**src/rtl/alu_rr_arbiter.sv**
```systemverilog
// alu_rr_arbiter: shares one combinational ALU between N requesters.
// Requesters are picked round-robin. The granted operands are registered and
// drive the ALU. The ALU result and flags are captured one cycle later. They
// are returned on a valid/ready response channel tagged with the requester index.
// Optional build macro: ALU_ARB_STATS_EN adds saturating response/error counters.
//
// Handshake rules (both channels): a transfer happens on a rising edge where
// valid && ready are both high. req_ready is combinational and one-hot, and is
// only raised in IDLE for a requester that is currently valid. rsp_* holds stable
// while rsp_valid=1 and rsp_ready=0. rsp_ready is ignored while rsp_valid=0.
module alu_rr_arbiter #(
  parameter int W = 8,
  parameter int N = 4
) (
  input  logic                   clk,
  input  logic                   rst,
  input  logic [N-1:0]           req_valid_i,
  input  logic [N*W-1:0]         req_a_i,
  input  logic [N*W-1:0]         req_b_i,
  input  logic [N*4-1:0]         req_op_i,
  output logic [N-1:0]           req_ready_o,
  output logic [W-1:0]           alu_a_o,
  output logic [W-1:0]           alu_b_o,
  output logic [3:0]             alu_op_o,
  input  logic [W-1:0]           alu_o_i,
  input  logic                   alu_of_und_i,
  input  logic                   alu_err_i,
  input  logic                   alu_zero_i,
  output logic                   rsp_valid_o,
  input  logic                   rsp_ready_i,
  output logic [$clog2(N)-1:0]   rsp_id_o,
  output logic [W-1:0]           rsp_o_o,
  output logic [2:0]             rsp_flags_o,
  output logic [1:0]             dbg_state_o
`ifdef ALU_ARB_STATS_EN
  ,
  output logic [15:0]            stat_ops_o,
  output logic [15:0]            stat_errs_o
`endif
);

  localparam int IDW = $clog2(N);

  typedef enum logic [1:0] {
    IDLE = 2'd0,
    EXEC = 2'd1,
    RESP = 2'd2
  } state_t;

  state_t           state_q, state_d;
  logic [IDW-1:0]   rr_ptr_q;
  logic [W-1:0]     a_q, b_q;
  logic [3:0]       op_q;
  logic [IDW-1:0]   id_q;
  logic             rsp_valid_q;
  logic [IDW-1:0]   rsp_id_q;
  logic [W-1:0]     rsp_o_q;
  logic [2:0]       rsp_flags_q;

  logic             grant_found;
  logic [IDW-1:0]   grant_idx;
  logic             accept;
  logic             rsp_hs;

  // Round-robin search: first valid requester at or after rr_ptr, wrapping modulo N.
  always_comb begin
    grant_found = 1'b0;
    grant_idx   = '0;
    for (int i = 0; i < N; i++) begin
      if (!grant_found && req_valid_i[(int'(rr_ptr_q) + i) % N]) begin
        grant_found = 1'b1;
        grant_idx   = IDW'((int'(rr_ptr_q) + i) % N);
      end
    end
  end

  assign accept = (state_q == IDLE) && grant_found;
  assign rsp_hs = rsp_valid_q && rsp_ready_i;

  // One-hot accept strobe, only while idle and out of reset.
  always_comb begin
    req_ready_o = '0;
    if (accept && !rst) req_ready_o[grant_idx] = 1'b1;
  end

  // Next-state logic: IDLE -> EXEC on a grant, EXEC -> RESP always, RESP -> IDLE on handshake.
  always_comb begin
    state_d = state_q;
    case (state_q)
      IDLE:    if (grant_found) state_d = EXEC;
      EXEC:    state_d = RESP;
      RESP:    if (rsp_ready_i) state_d = IDLE;
      default: state_d = IDLE;
    endcase
  end

  // State register.
  always_ff @(posedge clk) begin
    if (rst) state_q <= IDLE;
    else     state_q <= state_d;
  end

  // Operand latch on grant, result capture in EXEC, response release in RESP.
  always_ff @(posedge clk) begin
    if (rst) begin
      rr_ptr_q    <= '0;
      a_q         <= '0;
      b_q         <= '0;
      op_q        <= '0;
      id_q        <= '0;
      rsp_valid_q <= 1'b0;
      rsp_id_q    <= '0;
      rsp_o_q     <= '0;
      rsp_flags_q <= '0;
    end else begin
      if (accept) begin
        a_q      <= req_a_i[int'(grant_idx)*W +: W];
        b_q      <= req_b_i[int'(grant_idx)*W +: W];
        op_q     <= req_op_i[int'(grant_idx)*4 +: 4];
        id_q     <= grant_idx;
        rr_ptr_q <= IDW'((int'(grant_idx) + 1) % N);
      end
      if (state_q == EXEC) begin
        rsp_o_q     <= alu_o_i;
        rsp_flags_q <= {alu_of_und_i, alu_err_i, alu_zero_i};
        rsp_id_q    <= id_q;
        rsp_valid_q <= 1'b1;
      end
      if (state_q == RESP && rsp_ready_i) rsp_valid_q <= 1'b0;
    end
  end

  assign alu_a_o     = a_q;
  assign alu_b_o     = b_q;
  assign alu_op_o    = op_q;
  assign rsp_valid_o = rsp_valid_q;
  assign rsp_id_o    = rsp_id_q;
  assign rsp_o_o     = rsp_o_q;
  assign rsp_flags_o = rsp_flags_q;
  assign dbg_state_o = state_q;

`ifdef ALU_ARB_STATS_EN
  logic [15:0] stat_ops_q, stat_errs_q;

  // Saturating counters of completed responses and of those carrying ERR.
  always_ff @(posedge clk) begin
    if (rst) begin
      stat_ops_q  <= '0;
      stat_errs_q <= '0;
    end else if (rsp_hs) begin
      if (stat_ops_q != 16'hFFFF) stat_ops_q <= stat_ops_q + 16'd1;
      if (rsp_flags_q[1] && stat_errs_q != 16'hFFFF) stat_errs_q <= stat_errs_q + 16'd1;
    end
  end

  assign stat_ops_o  = stat_ops_q;
  assign stat_errs_o = stat_errs_q;
`else
  logic unused_hs;
  assign unused_hs = rsp_hs;
`endif

endmodule

```
**config.mk**
```make
export PLATFORM = ihp-sg13g2
export DESIGN_NAME = alu_rr_arbiter
export DESIGN_NICKNAME = d
export VERILOG_FILES = /design/src/rtl/alu_rr_arbiter.sv
export SDC_FILE = /design/constraint.sdc
export NUM_CORES = 1
export LEC_CHECK = 0
export BUFFER_PORTS_ARGS = -buffer_cell sg13g2_buf_2
export CORE_MARGIN = 17
export CORE_UTILIZATION = 45
export DETAILED_ROUTE_END_ITERATION = 6
export PLACE_DENSITY = 0.78
export SLEW_MARGIN = 10
export SYNTH_ARGS = -nofsm -noshare
export SYNTH_HDL_FRONTEND = slang
export SYNTH_SLANG_ARGS = --single-unit
```
**constraint.sdc**
```tcl
create_clock -name clk -period 1 [get_ports clk]
set_input_delay 0.05 -clock clk [delete_from_list [all_inputs] [get_ports clk]]
set_output_delay 0.05 -clock clk [all_outputs]
set_load 0.005 [all_outputs]
```
* Word-level counts from Yosys, hierarchy flattened *
Index checks and enable logic that the tools add are counted.

storage, ports and cells
  register bits after elaboration = 40
  bits in latches = 0
  RAM bits = 0
  bits in read-only memories = 0
  input port bits = 98
  output and inout bits = 40
  logic and storage cells = 72
  memories = 0

cells by class
  add/sub/neg operators = 4
  multiply operators = 0
  divide/modulo/power cells = 0
  $lt $le $gt $ge = 6
  equality and inequality tests = 4
  shift-type cells = 3
  mux-type cells = 25
  bitwise gates (word level) = 3
  reductions and logical operators = 17

operators by type and width
  operator                                                               count
  32-bit by 6-bit variable part select with 8-bit output                 2
  16-bit by 5-bit variable part select with 4-bit output                 1
  3-bit by 4-bit < comparator with 1-bit output, second input constant   3
  1-bit two-way mux                                                      12
  2-bit two-way mux                                                      6
  1-bit binary-select mux with 2-bit select                              4
  2-bit OR reduction                                                     4
  1-bit logical AND                                                      7
  2-bit by 3-bit < comparator with 1-bit output, second input constant   2
  2-bit one-hot mux with 3 select lines                                  1
  2-bit by 1-bit adder with 2-bit output, second input constant          2
  2-bit adder, second input constant                                     2
  1-bit logical NOT                                                      4
  4-bit two-way mux                                                      1
  2-bit != test, second input constant                                   2
  1-bit bitwise AND, first input constant                                3
  1-bit demux with 2-bit select                                          1
  2-bit by 1-bit equality test with 1-bit output, second input constant  1
  2-bit equality test, second input constant                             1
  2-bit by 1-bit >= comparator with 1-bit output, second input constant  1
  2-bit logical NOT                                                      1
  2-bit AND reduction                                                    1

* Longest topological paths before layout *
Gate-level depths: netlist (run 1).

  depth in word-level cells = 19
  depth in mapped cells = 8
  depth with buffers taken out = 5

* Worst setup path after synthesis (run 1) *
OpenSTA, ideal clock, no wires.

  path kind = reg-to-reg
  from = register rr_ptr_q[0]
  to = register a_q[1] (netlist: alu_a_o[1])
  setup time = 0.119 ns
  arrival time = 0.919 ns
  required time = 0.881 ns
  setup slack = -0.038 ns
  cell stages (with the launch flop) = 7
  path through = dfrbpq_1 > nand2b_1 > a221oi_1 > buf_2 > nand3b_1 > a21oi_1 > or2_1

between the ends
  longest elaborated chain between the ends = 13
  elaborated cells between the ends (all ways) = 30

RTL lines
  element                                                                                              RTL line  text
  from (decl)                                                                                          51        logic [IDW-1:0] rr_ptr_q;
  from (signal assigned)                                                                               121       rr_ptr_q <= IDW'((int'(grant_idx) + 1) % N);
  2-bit by 1-bit adder with 2-bit output or 1-bit binary-select mux with 2-bit select (tied branches)  70, 72
  1-bit binary-select mux with 2-bit select or 1-bit two-way mux (tied branches)                       70        if (!grant_found && req_valid_i[(int'(rr_ptr_q) + i) % N]) begin
  1-bit two-way mux (implied by the code)                                                              70
  1-bit two-way mux (implied by the code) or 1-bit logical NOT (tied branches)                         70
  1-bit logical AND                                                                                    70
  1-bit two-way mux                                                                                    70
  1-bit logical NOT                                                                                    70
  1-bit logical AND                                                                                    70
  1-bit two-way mux                                                                                    70
  1-bit logical NOT                                                                                    70
  1-bit logical AND                                                                                    70
  2-bit two-way mux or 1-bit two-way mux (tied branches)                                               70
  32-bit by 6-bit variable part select with 8-bit output or 1-bit logical AND (tied branches)          117, 77
  to (signal assigned)                                                                                 117       a_q <= req_a_i[int'(grant_idx)*W +: W];
  to (decl)                                                                                            52        logic [W-1:0] a_q, b_q;

Several ways; a longest one is shown, not always the timed one. The select of a mux whose other input is x is not followed.
A chain may end at the register's enable or synchronous reset.

* Worst setup path after layout (run 1) *
  from = register rr_ptr_q[0]
  to = register a_q[5] (netlist: alu_a_o[5])

The elaborated chain is that of the path after synthesis.

==> run summary, run 1 <==
Num Clock Sinks -> 40
#FFs+latches synth -> 40
Max H-tree Level -> 3
footprint of the multi-input gates -> 0.00266 mm²
post-route insts no fill -> 637
fmax -> 0.871 GHz
die extent in x -> 140 µm
required time of the critical path -> 1110 ps
GPL Wtd Cong -> 0.580
YS warnings -> 1
WS Path Type -> reg -> reg
via count -> 3,581
TAP cells -> 0
CTS tree -> done
mux cell area share after synthesis -> 0%
Setup-failing EPs final -> 27
first-pass GRT wire length -> 23,400 µm
FF+latch area -> 0.00196 mm²
Period minus WS final -> 1150 ps
Worst Skew -> 6.10 ps
cell taking the most area after synthesis -> dfrbpq_1
share of the synthesized area in the top cell type -> 38.7%
post-synthesis simple-gate area fraction -> 23.0%
Initial Util -> 47.0%
Die Span Y -> 140 µm
Root Buffer -> buf_4
DR pass1 iterations -> 7
Worst Setup Start Kind -> flip-flop
number of global-route vias before repair -> 3,514
Seq/Total Area, Yosys -> 38.7%
ANT cells -> 0
Clk pin slew, worst setup/hold paths -> 50 ps
worst-margin pin slew -> 204 ps
worst path arrival time -> 1260 ps
GRT Overall Usage -> 10.6%
Period Utilization, post-route -> 115%
RSZ-0062 raised after global routing -> true
post-layout util -> 72.6%
pwr dens -> 633 mW/mm²
DRC viols -> 0
fin nets -> 730
post-synthesis compound-gate area fraction -> 28.2%
most common cell after layout, fill and taps aside -> buf_2
layout overhead on the synthesized area -> 54.3%
Tot Pwr -> 4950 µW
nature of the critical path endpoint -> flip-flop
Rows -> 27
most frequent cells in the layout -> buf_2 (156), a21oi_1 (69), buf_1 (68)
status -> finished with violations
Synth area leaders -> dfrbpq_1 (39%), a21oi_1 (13%), o21ai_1 (8.4%)
Total Wirelength -> 15,600 µm
post-route ant nets -> 0
Worst slew margin -> 91.9%
max cap viols -> 0
Syn Area/Cell -> 14.2 µm²
combinational family with the most area after synthesis -> compound AO/OA/AOI/OAI gates
gr ovfl total -> 0
worst-path fanout max -> 8
failing checks -> negative setup slack
Max clock buf depth -> 2
maximum VDD drop -> 7.90 mV
final hold viol count -> 0
Post-DP HPWL -> 12,300 µm
max-fanout violation count -> 0
Num CTS Buffers -> 9
Clock Latency Late Sink -> 230 ps
Cell variety after synth -> 29
Vias/cell -> 5.62
IO buf count -> 137
DRC violation total after the first TritonRoute iteration -> 244
antenna violations before repair -> 0
leakage -> 0.242 µW
WL per Instance -> 24.5 µm
share of cells above drive strength 1 -> 33.3%
num ports -> 138
Cell Area, Synth -> 0.00507 mm²
die area -> 0.0196 mm²
Filler Cells Inserted -> 528
Slew Viols, Final -> 0
floorplan core area -> 0.0108 mm²
largest net degree at the start of global routing -> 9
Post-Syn Instances -> 358
worst setup margin -> -148 ps
Tightest Hold Check Type -> in -> reg
placed cell count -> 586
xor and xnor area share after synthesis -> 0%
[sequential cells by signal, indices dropped and copies added (netlist names)]
register,count
dbg_state_o,2
id_q,2
alu_b_o,8
rr_ptr_q,2
rsp_o_o,8
rsp_flags_o,3
alu_a_o,8
rsp_valid_o,1
alu_op_o,4
rsp_id_o,2
[report_power, final]
part           total, µW  internal (µW)  switching (µW)
logic               1610            847             765
clock network        809            409             400
registers           2530           2450            83.9
total               4950           3700            1250
[final timing paths]
check | startpoint | end | cells after the start | slack [ps]
setup / recovery | rr_ptr_q[0] | alu_a_o[5] | 8 | -150
hold / removal | req_op_i[2] | alu_op_o[2] | 3 | 60
setup reg to reg | rr_ptr_q[0] | alu_a_o[5] | 8 | -150
hold reg to reg | rsp_flags_o[2] | rsp_flags_o[2] | 2 | 300
[synth_stat cells (all sizes together)]
master and number:
nand3 13, nand3b 13, nor3 2, nor2 8, or2 14, a21o 1
a22oi 1, and2 4, dfrbpq 40, tiehi 1, a221oi 22, or3 1
nand2b 5, nand2 47, and3 8, buf 32, a21oi 73, nor2b 9
o21ai 47, nor4 1, or4 2, inv 14
[stage by stage]
stage / hold slack [ps] / setup slack [ps] / cell area, µm² / setup TNS (ps)
global route: 30.5 / -236 / 7820 / -4700
floorplan: 137 / -26.7 / 5350 / -230
CTS: 47.5 / -134 / 7660 / -2520
global placement: 203 / -119 / 7070 / -1750
finish: 60.6 / -148 / 7820 / -2840
detailed placement: 208 / -183 / 7070 / -3230
[critical path, stage by stage (launching register included)]
cell and delay [ps]:
dfrbpq_2 210, buf_1 80, nor2b_2 60, or4_1 140, buf_8 110, buf_1 100
nand3_1 100, a221oi_1 140, or2_1 100
[final cells by class]
type / instances / area share, %
clock buffers: 16 / 2.32
repair buffers: 256 / 33.7
inverters: 14 / 1.14
flip-flops and latches: 40 / 25.1
tie cells: 40 / 3.71
multi-input cells: 271 / 34.1
[kinds of logic after synthesis]
group	after synthesis
AO/OA/AOI/OAI	144
buffers and inverters	46
flip-flops	40
other	1
AND/OR/NAND/NOR	127
[routing by layer]
layer	track usage (%)	vias to the layer above	routed length, µm
Metal5	0	-	27
Metal2	27.2	1610	7980
Metal4	0.308	5	779
Metal1	-	1813	-
Metal3	16.4	153	6820
[timing repair]
item                                    in CTS  in global routing
cloned                                       0                  0
pin swaps                                   24                 30
setup buffers                               14                  9
hold buffers                                13                  0
gates resized for setup                     17                 17
endpoints found under the setup margin      28                 36
hold endpoints to repair                    12                  0
Note: power is estimated with default switching activity, not from simulation.
==> inputs of run 2 (changes only) <==
PLACE_DENSITY = 0.77   (was 0.78)
SLEW_MARGIN = 40   (was 10)
==> run 2 against run 1 <==
  * The flow still finishes with violations (negative setup slack)
  * Clock skew is 1.4 ps lower
  * Utilization grew 0.19 points
  * Critical path depth stayed put
  * Final area is 0.26% higher
  * Largest cell class unchanged
  * Hold slack lost 40 ps
  * Combinational power hardly changed
  * Worst setup slack got worse by 32 ps
  * Total power decreased by 0.30%
  * Wire length up 1.4%
  * Register-to-register slack worse by 30 ps
==> run summary, run 2 (synthesis results as in run 1) <==
DR pass1 iterations -> 4 (-3)
reg2reg end -> alu_b_o[1]
post-layout util -> 72.7% (+0.19 points)
Clock Latency Late Sink -> 240 ps (about the same)
largest net degree at the start of global routing -> 9 (unchanged)
worst-margin pin slew -> 191 ps (-13.2 ps)
die area -> 0.0196 mm² (unchanged)
Total Wirelength -> 15,800 µm (+1.4%)
CP bufs+invs -> 4 (+1)
max-fanout violation count -> 0 (unchanged)
Setup-failing EPs final -> 26 (-3.7%)
Area after DPL -> 0.00706 mm² (about the same)
Clk pin slew, worst setup/hold paths -> 50 ps (about the same)
post-route ant nets -> 0 (unchanged)
Worst Setup Start Kind -> flip-flop
die extent in x -> 140 µm (unchanged)
RSZ-0062 raised after global routing -> true
Period minus WS final -> 1180 ps (+31.6 ps)
leakage -> 0.241 µW (-0.38%)
Die Span Y -> 140 µm (unchanged)
Root Buffer -> buf_4
Hold EP -> dbg_state_o[0]
Worst R2R Path Depth -> 8 (unchanged)
maximum VDD drop -> 7.45 mV (-5.7%)
hold-critical path depth -> 2 (-1)
required time of the critical path -> 1110 ps (about the same)
IO buf count -> 137 (unchanged)
nature of the critical path endpoint -> flip-flop
Max H-tree Level -> 3 (unchanged)
Num CTS Buffers -> 9 (unchanged)
DRC viols -> 0 (unchanged)
CP max stage delay -> 220 ps (about the same)
Metal3 wire len -> 6720 µm (-1.5%)
via count -> 3,539 (-1.2%)
worst slack, placed -> -139 ps (+43.6 ps)
Period Utilization, post-route -> 118% (+3.2 points)
status -> finished with violations
Metal2 wire length -> 8340 µm (+4.5%)
CP top delay family -> compound AO/OA/AOI/OAI gates
Rows -> 27 (unchanged)
max cap viols -> 0 (unchanged)
WS Path Type -> reg -> reg
final instance area -> 0.00784 mm² (+0.26%)
share of cells above drive strength 1 -> 33.9% (+0.58 points)
Worst R2R Start -> rr_ptr_q[1]
hold path start -> rst
gr ovfl total -> 0 (unchanged)
GRT Overall Usage -> 10.6% (-0.041 points)
Max clock buf depth -> 2 (unchanged)
Worst Skew -> 4.69 ps (-1.41 ps)
ANT cells -> 0 (unchanged)
cells along the critical path -> buf_8 -> inv_8 -> o21ai_1 -> a21oi_2 -> buf_1 -> buf_4 -> a221oi_1 -> a21oi_1
GPL Wtd Cong -> 0.592 (+2.1%)
WL per Instance -> 25.1 µm (+2.7%)
Tightest Hold Check Type -> in -> reg
fin nets -> 722 (-1.1%)
worst-path fanout max -> 7 (-1)
Worst slew margin -> 92.4% (+0.53 points)
fmax -> 0.847 GHz (-2.7%)
final hold viol count -> 0 (unchanged)
failing checks -> negative setup slack
worst path arrival time -> 1290 ps (+30 ps)
Fin Setup TNS -> -3320 ps (-477 ps)
R2R Setup Slk -> -180 ps (-30 ps)
CTS tree -> done
DRC violation total after the first TritonRoute iteration -> 298 (+22%)
Initial Util -> 47.0% (unchanged)
CP max stage cell -> dfrbpq_2
TAP cells -> 0 (unchanged)
Vias/cell -> 5.63 (about the same)
Num Clock Sinks -> 40 (unchanged)
layout overhead on the synthesized area -> 54.7%
first-pass GRT wire length -> 23,300 µm (-0.28%)
Metal4 WL -> 760 µm (-2.4%)
Slew Viols, Final -> 0 (unchanged)
antenna violations before repair -> 0 (unchanged)
floorplan core area -> 0.0108 mm² (unchanged)
most common cell after layout, fill and taps aside -> buf_2
highest metal used -> Metal4
number of global-route vias before repair -> 3,589 (+2.1%)
pwr dens -> 630 mW/mm² (-0.56%)
most frequent cells in the layout -> buf_2 (151), a21oi_1 (66), buf_1 (61)
Post-DP HPWL -> 12,100 µm (-1.8%)
num ports -> 138 (unchanged)
worst setup margin -> -180 ps (-31.6 ps)
[run 2: cell types whose count changed in the layout (fill, tap and decap cells not counted), sizes merged]
cell and delta:
buf -8
[run 2: worst max path at each step]
| stage | from | end | slack [ps] | cells past startpoint |
|---|---|---|---|---|
| finish | rr_ptr_q[1] | alu_b_o[1] | -180 | 8 |
| global placement | rr_ptr_q[1] | req_ready_o[2] | -80 | 7 |
| detailed placement | rr_ptr_q[1] | rr_ptr_q[1] | -140 | 7 |
| floorplan | rr_ptr_q[0] | alu_a_o[4] | -30 | 6 |
| global route | rr_ptr_q[0] | req_ready_o[2] | -270 | 7 |
| CTS | rr_ptr_q[0] | req_ready_o[2] | -140 | 6 |
[run 2: cell type report]
class	count	area, µm²
multi-input cells	271	2670
fillers	534	2940
inverters	14	88.9
clock buffers	16	181
tie cells	40	290
flip-flops and latches	40	1970
repair buffers	248	2640
[run 2: routing by layer]
layer | GRT usage, % | vias up
Metal1 | - | 1809
Metal2 | 26.9 | 1591
Metal3 | 16.4 | 139
Metal4 | 0.379 | 0
Metal5 | 0 | -
[run 2: stage by stage]
step / power [µW] / cells / hold WS (ps)
final: 4940 / 629 / 20.8
after global routing: 5170 / 629 / 7.56
after CTS: 4830 / 626 / 5.42
after detailed placement: 3930 / 585 / 208
after global placement: 3900 / 585 / 208
after floorplan: 3270 / 397 / 137
[run 2: timing repair]
action / CTS / global route
gates resized for setup: 18 / 34
setup endpoints to repair: 26 / 36
setup buffers: 13 / 6
pin swaps: 10 / 23
hold buffers: 12 / 1
endpoints found under the hold margin: 11 / 1
[run 2: power by group]
group | internal (µW) | switching (µW)
registers | 2450 | 81.4
clock network | 408 | 394
logic | 844 | 762
total | 3700 | 1240
